## config.mk

```make
export PLATFORM = ihp-sg13g2
export DESIGN_NAME = julia_iterator
export DESIGN_NICKNAME = d
export VERILOG_FILES = /design/src/rtl/julia_iterator.sv
export SDC_FILE = /design/constraint.sdc
export NUM_CORES = 2
export LEC_CHECK = 0
export BUFFER_PORTS_ARGS = -buffer_cell sg13g2_buf_4
export CAP_MARGIN = 20
export CORE_AREA = 18 18 466 469
export CTS_BUF_LIST = sg13g2_buf_8
export DETAILED_ROUTE_END_ITERATION = 10
export DIE_AREA = 0 0 484 487
export HOLD_SLACK_MARGIN = 0.12
export MAX_ROUTING_LAYER = Metal4
export PLACE_DENSITY = 0.78
export SYNTH_ARGS = -nofsm -noshare
export SYNTH_HDL_FRONTEND = slang
export SYNTH_HIERARCHICAL = 1
export SYNTH_SLANG_ARGS = --single-unit
```

## constraint.sdc

```tcl
create_clock -name clk -period 7.1 [get_ports clk]
set_clock_uncertainty 0.15 [all_clocks]
set_input_delay 0.355 -clock clk [delete_from_list [all_inputs] [get_ports clk]]
set_output_delay 0.355 -clock clk [all_outputs]
set_load 0.02 [all_outputs]
```

## src/rtl/julia_iterator.sv

```systemverilog
// Julia escape-time engine: iterates z <- z^2 + c in signed Q11.11 until |z|>2 or max_iter.
// Define JULIA_ITER_SATURATE_EN to saturate z updates instead of wrapping them.

module fixed_multiplication #(
  parameter int WIDTH      = 22,
  parameter int FRACTIONAL = 11
) (
  input  logic [WIDTH-1:0] a,
  input  logic [WIDTH-1:0] b,
  output logic [WIDTH-1:0] p
);
  logic signed [2*WIDTH-1:0] full;
  logic                      unused_bits;

  assign full        = $signed(a) * $signed(b);
  // Dropping low bits of a two's complement product floors toward -inf.
  assign p           = full[WIDTH+FRACTIONAL-1:FRACTIONAL];
  assign unused_bits = ^{full[2*WIDTH-1:WIDTH+FRACTIONAL], full[FRACTIONAL-1:0]};
endmodule

// state | meaning
// IDLE  | waiting for start
// ITER  | one escape test / z update per cycle
// DONE  | results valid, done high; start here re-enters ITER
module julia_iterator #(
  parameter int WIDTH      = 22,
  parameter int FRACTIONAL = 11,
  parameter int ITER_W     = 8
) (
  input  logic              clk,
  input  logic              rst,
  input  logic              start,
  input  logic [WIDTH-1:0]  z0_re,
  input  logic [WIDTH-1:0]  z0_im,
  input  logic [WIDTH-1:0]  c_re,
  input  logic [WIDTH-1:0]  c_im,
  input  logic [ITER_W-1:0] max_iter,
  output logic              busy,
  output logic              done,
  output logic [ITER_W-1:0] iter_count,
  output logic              escaped,
  output logic [WIDTH-1:0]  z_re_out,
  output logic [WIDTH-1:0]  z_im_out
);
  typedef enum logic [1:0] {S_IDLE, S_ITER, S_DONE} state_t;

  localparam logic signed [WIDTH-1:0] TWO     = WIDTH'(1 << (FRACTIONAL + 1));
  localparam logic signed [WIDTH-1:0] NEG_TWO = -TWO;
  localparam logic signed [WIDTH:0]   FOUR    = (WIDTH+1)'(1 << (FRACTIONAL + 2));

  state_t                   state_q, state_d;
  logic signed [WIDTH-1:0]  zr_q, zr_d, zi_q, zi_d;
  logic signed [WIDTH-1:0]  cr_q, cr_d, ci_q, ci_d;
  logic [ITER_W-1:0]        max_q, max_d, cnt_q, cnt_d;
  logic [ITER_W-1:0]        iter_count_q, iter_count_d;
  logic                     escaped_q, escaped_d;
  logic [WIDTH-1:0]         z_re_out_q, z_re_out_d, z_im_out_q, z_im_out_d;

  logic [WIDTH-1:0]         zr2_u, zi2_u, zri_u;
  logic signed [WIDTH-1:0]  zr2, zi2, zri;
  logic signed [WIDTH:0]    sq_sum;
  logic signed [WIDTH+1:0]  zr_next_w, zi_next_w;
  logic signed [WIDTH-1:0]  zr_upd, zi_upd;
  logic                     esc;

  fixed_multiplication #(.WIDTH(WIDTH), .FRACTIONAL(FRACTIONAL)) u_mul_rr (
    .a(zr_q), .b(zr_q), .p(zr2_u));
  fixed_multiplication #(.WIDTH(WIDTH), .FRACTIONAL(FRACTIONAL)) u_mul_ii (
    .a(zi_q), .b(zi_q), .p(zi2_u));
  fixed_multiplication #(.WIDTH(WIDTH), .FRACTIONAL(FRACTIONAL)) u_mul_ri (
    .a(zr_q), .b(zi_q), .p(zri_u));

  assign zr2 = zr2_u;
  assign zi2 = zi2_u;
  assign zri = zri_u;

  // Squares are only trusted once both components are within +-2.0.
  assign sq_sum = $signed({zr2[WIDTH-1], zr2}) + $signed({zi2[WIDTH-1], zi2});
  assign esc    = (zr_q > TWO) || (zr_q < NEG_TWO) ||
                  (zi_q > TWO) || (zi_q < NEG_TWO) || (sq_sum > FOUR);

  assign zr_next_w = $signed({{2{zr2[WIDTH-1]}}, zr2}) - $signed({{2{zi2[WIDTH-1]}}, zi2})
                   + $signed({{2{cr_q[WIDTH-1]}}, cr_q});
  assign zi_next_w = $signed({zri[WIDTH-1], zri, 1'b0}) + $signed({{2{ci_q[WIDTH-1]}}, ci_q});

`ifdef JULIA_ITER_SATURATE_EN
  localparam logic signed [WIDTH+1:0] MAX_V = (WIDTH+2)'((64'sd1 <<< (WIDTH - 1)) - 1);
  localparam logic signed [WIDTH+1:0] MIN_V = -(WIDTH+2)'(64'sd1 <<< (WIDTH - 1));

  function automatic logic signed [WIDTH-1:0] sat(input logic signed [WIDTH+1:0] v);
    if (v > MAX_V)      sat = MAX_V[WIDTH-1:0];
    else if (v < MIN_V) sat = MIN_V[WIDTH-1:0];
    else                sat = v[WIDTH-1:0];
  endfunction

  assign zr_upd = sat(zr_next_w);
  assign zi_upd = sat(zi_next_w);
`else
  logic unused_wrap_bits;

  assign zr_upd           = zr_next_w[WIDTH-1:0];
  assign zi_upd           = zi_next_w[WIDTH-1:0];
  assign unused_wrap_bits = ^{zr_next_w[WIDTH+1:WIDTH], zi_next_w[WIDTH+1:WIDTH]};
`endif

  always_comb begin
    state_d      = state_q;
    zr_d         = zr_q;
    zi_d         = zi_q;
    cr_d         = cr_q;
    ci_d         = ci_q;
    max_d        = max_q;
    cnt_d        = cnt_q;
    iter_count_d = iter_count_q;
    escaped_d    = escaped_q;
    z_re_out_d   = z_re_out_q;
    z_im_out_d   = z_im_out_q;
    case (state_q)
      S_IDLE, S_DONE: begin
        if (start) begin
          state_d = S_ITER;
          zr_d    = z0_re;
          zi_d    = z0_im;
          cr_d    = c_re;
          ci_d    = c_im;
          max_d   = max_iter;
          cnt_d   = '0;
        end else begin
          state_d = S_IDLE;
        end
      end
      S_ITER: begin
        if (esc || (cnt_q == max_q)) begin
          state_d      = S_DONE;
          escaped_d    = esc;
          iter_count_d = cnt_q;
          z_re_out_d   = zr_q;
          z_im_out_d   = zi_q;
        end else begin
          zr_d  = zr_upd;
          zi_d  = zi_upd;
          cnt_d = cnt_q + ITER_W'(1);
        end
      end
      default: state_d = S_IDLE;
    endcase
  end

  always_ff @(posedge clk or posedge rst) begin
    if (rst) begin
      state_q      <= S_IDLE;
      zr_q         <= '0;
      zi_q         <= '0;
      cr_q         <= '0;
      ci_q         <= '0;
      max_q        <= '0;
      cnt_q        <= '0;
      iter_count_q <= '0;
      escaped_q    <= 1'b0;
      z_re_out_q   <= '0;
      z_im_out_q   <= '0;
    end else begin
      state_q      <= state_d;
      zr_q         <= zr_d;
      zi_q         <= zi_d;
      cr_q         <= cr_d;
      ci_q         <= ci_d;
      max_q        <= max_d;
      cnt_q        <= cnt_d;
      iter_count_q <= iter_count_d;
      escaped_q    <= escaped_d;
      z_re_out_q   <= z_re_out_d;
      z_im_out_q   <= z_im_out_d;
    end
  end

  assign busy       = (state_q == S_ITER);
  assign done       = (state_q == S_DONE);
  assign iter_count = iter_count_q;
  assign escaped    = escaped_q;
  assign z_re_out   = z_re_out_q;
  assign z_im_out   = z_im_out_q;
endmodule
```

==> impl_metrics.yaml <==
run_status:
  status: "finished, violations left"
  violations: "fanout limit"
sta:
  fin_hold_ws_ns: 0.1490
  drv_fanout: 1
  tns_ns: 0
  finalSetupViolCount: 0
  hold_viol: 0
  fmax_ghz: 0.1457
  drv_slew: 0
  slew_headroom_pct: 77.90
  period_share_pct: 96.67
  finalCriticalPeriod_ns: 6.863
  worstMarginPinSlew_ns: 0.5542
clock_network:
  cts_htree_levels: 5
  clock_latency_ns: 0.37
  path_clk_slew_ns: 0.05
  cts_buffers: 49
  cts_sinks: 159
  clock_path_buffers: 3
  root_buffer: "buf_8"
  cts_tree: "done"
global_routing:
  grt_max_degree: 17
  first_global_vias: 71740
  antenna_found_initial: 0
  overflow: 0
  grt_pass1_wl_um: 465600
  grt_use_total_pct: 21.86
route:
  via_per_inst: 6.616
  wl_per_cell_um: 24.59
  drt_iter0_markers: 7271
  route.antenna.remaining_nets: 0
  num_vias: 84770
  wl_um: 315100
  drtPass1Iterations: 5
  drc: 0
final_layout:
  diodes: 0
  layout_commonest_cell: "xnor2_1"
  syn_to_final_growth_pct: 7.048
  final_cell_mix: "xnor2_1, nand2_1, buf_1"
  nNetsFinal: 12910
  fin_cells: 12810
  layout-drive-gt1-share_pct: 7.032
floorplan:
  start_util_pct: 63.93
  coreArea_um2: 201200
  dieHeight_um: 487
  ios: 154
  die_area_um2: 235700
  tap_cells: 0
  fp-row-count: 119
  die_width_um: 484
worst_setup_path:
  worstPathArrival_ns: 6.97
  crit_slowest_cell: "or4_1"
  cp-start-kind: "register"
  cp-end-kind: "register"
  rr_startpoint: "zr_q[3]"
  crit_end: "zr_q[20]"
  worst_ep_required_time_ns: 7.21
  critPathKind: "register to register"
  crit_top_cell: "buf_1"
  r2r_end: "zr_q[20]"
  startpoint: "zr_q[3]"
  worstRegToRegCells: 49
  reg2reg_slack_ns: 0.24
  worstPathMaxFanout: 8
  max_stage_delay_ns: 0.27
yosys:
  syn-cell-area_um2: 128600
  syn_area_per_cell_um2: 11.03
  yosys_warnings: 6
  netlist_instances: 11660
  syn_nets: 11760
place:
  place.gp.congestion: 0.6755
  post-place-cells: 12070
  portBuffers: 153
  dp_hpwl_um: 256600
job:
  maxCapViolCount: 0
hold_path:
  min_path_type: "register to register"
registers in the layout, indices dropped and copies added, names as in the netlist:
| register | cells |
|---|---|
| zi_q | 22 |
| z_im_out | 22 |
| ci_q | 22 |
| zr_q | 22 |
| cr_q | 22 |
| state_q | 2 |
| max_q | 8 |
| escaped | 1 |
| iter_count | 8 |
| cnt_q | 8 |
| z_re_out | 22 |
how the worst min path moves through the flow:
stage | from | endpoint | slack (ns) | depth (start not counted)
floorplan | ci_q[0] | ci_q[0] | 0.15 | 1
global placement | iter_count[0] | iter_count[0] | 0.13 | 2
detailed placement | iter_count[1] | iter_count[1] | 0.13 | 2
CTS | z0_re[18] | zr_q[18] | 0.14 | 4
global route | z0_re[19] | zr_q[19] | 0.12 | 4
finish | iter_count[5] | iter_count[5] | 0.15 | 2
worst max-delay path: cells and delay by family (launching register included):
kind / cells / cell delay [ns]
XOR/XNOR: 8 / 1.39
buffers and inverters: 14 / 1.50
flip-flops: 1 / 0.22
AND/OR/NAND/NOR: 9 / 1.08
AO/OA/AOI/OAI: 17 / 2.17
multiplexers: 1 / 0.22
repair_timing:
action / in CTS / in global routing
endpoints found under the hold margin: 75 / 1
resized for setup: 17 / 477
endpoints found under the setup margin: 102 / 107
hold buffers: 75 / 1
setup buffers: 65 / 556
pin swaps: 42 / 488
area by class of cell:
cell class,count,area (µm²)
fillers,10610,63520
repair buffers,2172,20160
clock buffers,49,1156
multi-input cells,10120,106900
inverters,308,1682
clock inverters,1,5.443
flip-flops and latches,159,7844
per-stage QoR:
stage                     utilization, %  setup slack (ns)  cell area (µm²)
final                              68.43            0.2366           137700
after global routing               68.43           -0.2020           137700
after CTS                          65.44          0.001763           131700
after detailed placement           63.97           -0.3885           128700
after global placement             63.96          -0.04752           128700
after floorplan                        -            0.9274           128600
routing by layer:
| metal | wire length [µm] | global-route usage (%) |
|---|---|---|
| Metal2 | 154600 | 41.40 |
| Metal3 | 116900 | 21.15 |
| Metal4 | 43600 | 3.229 |
| Metal5 | 0 | - |
Power is left out: the tool's default activity adds up to more than one toggle a clock period on the data nets, which glitch-free logic cannot reach.
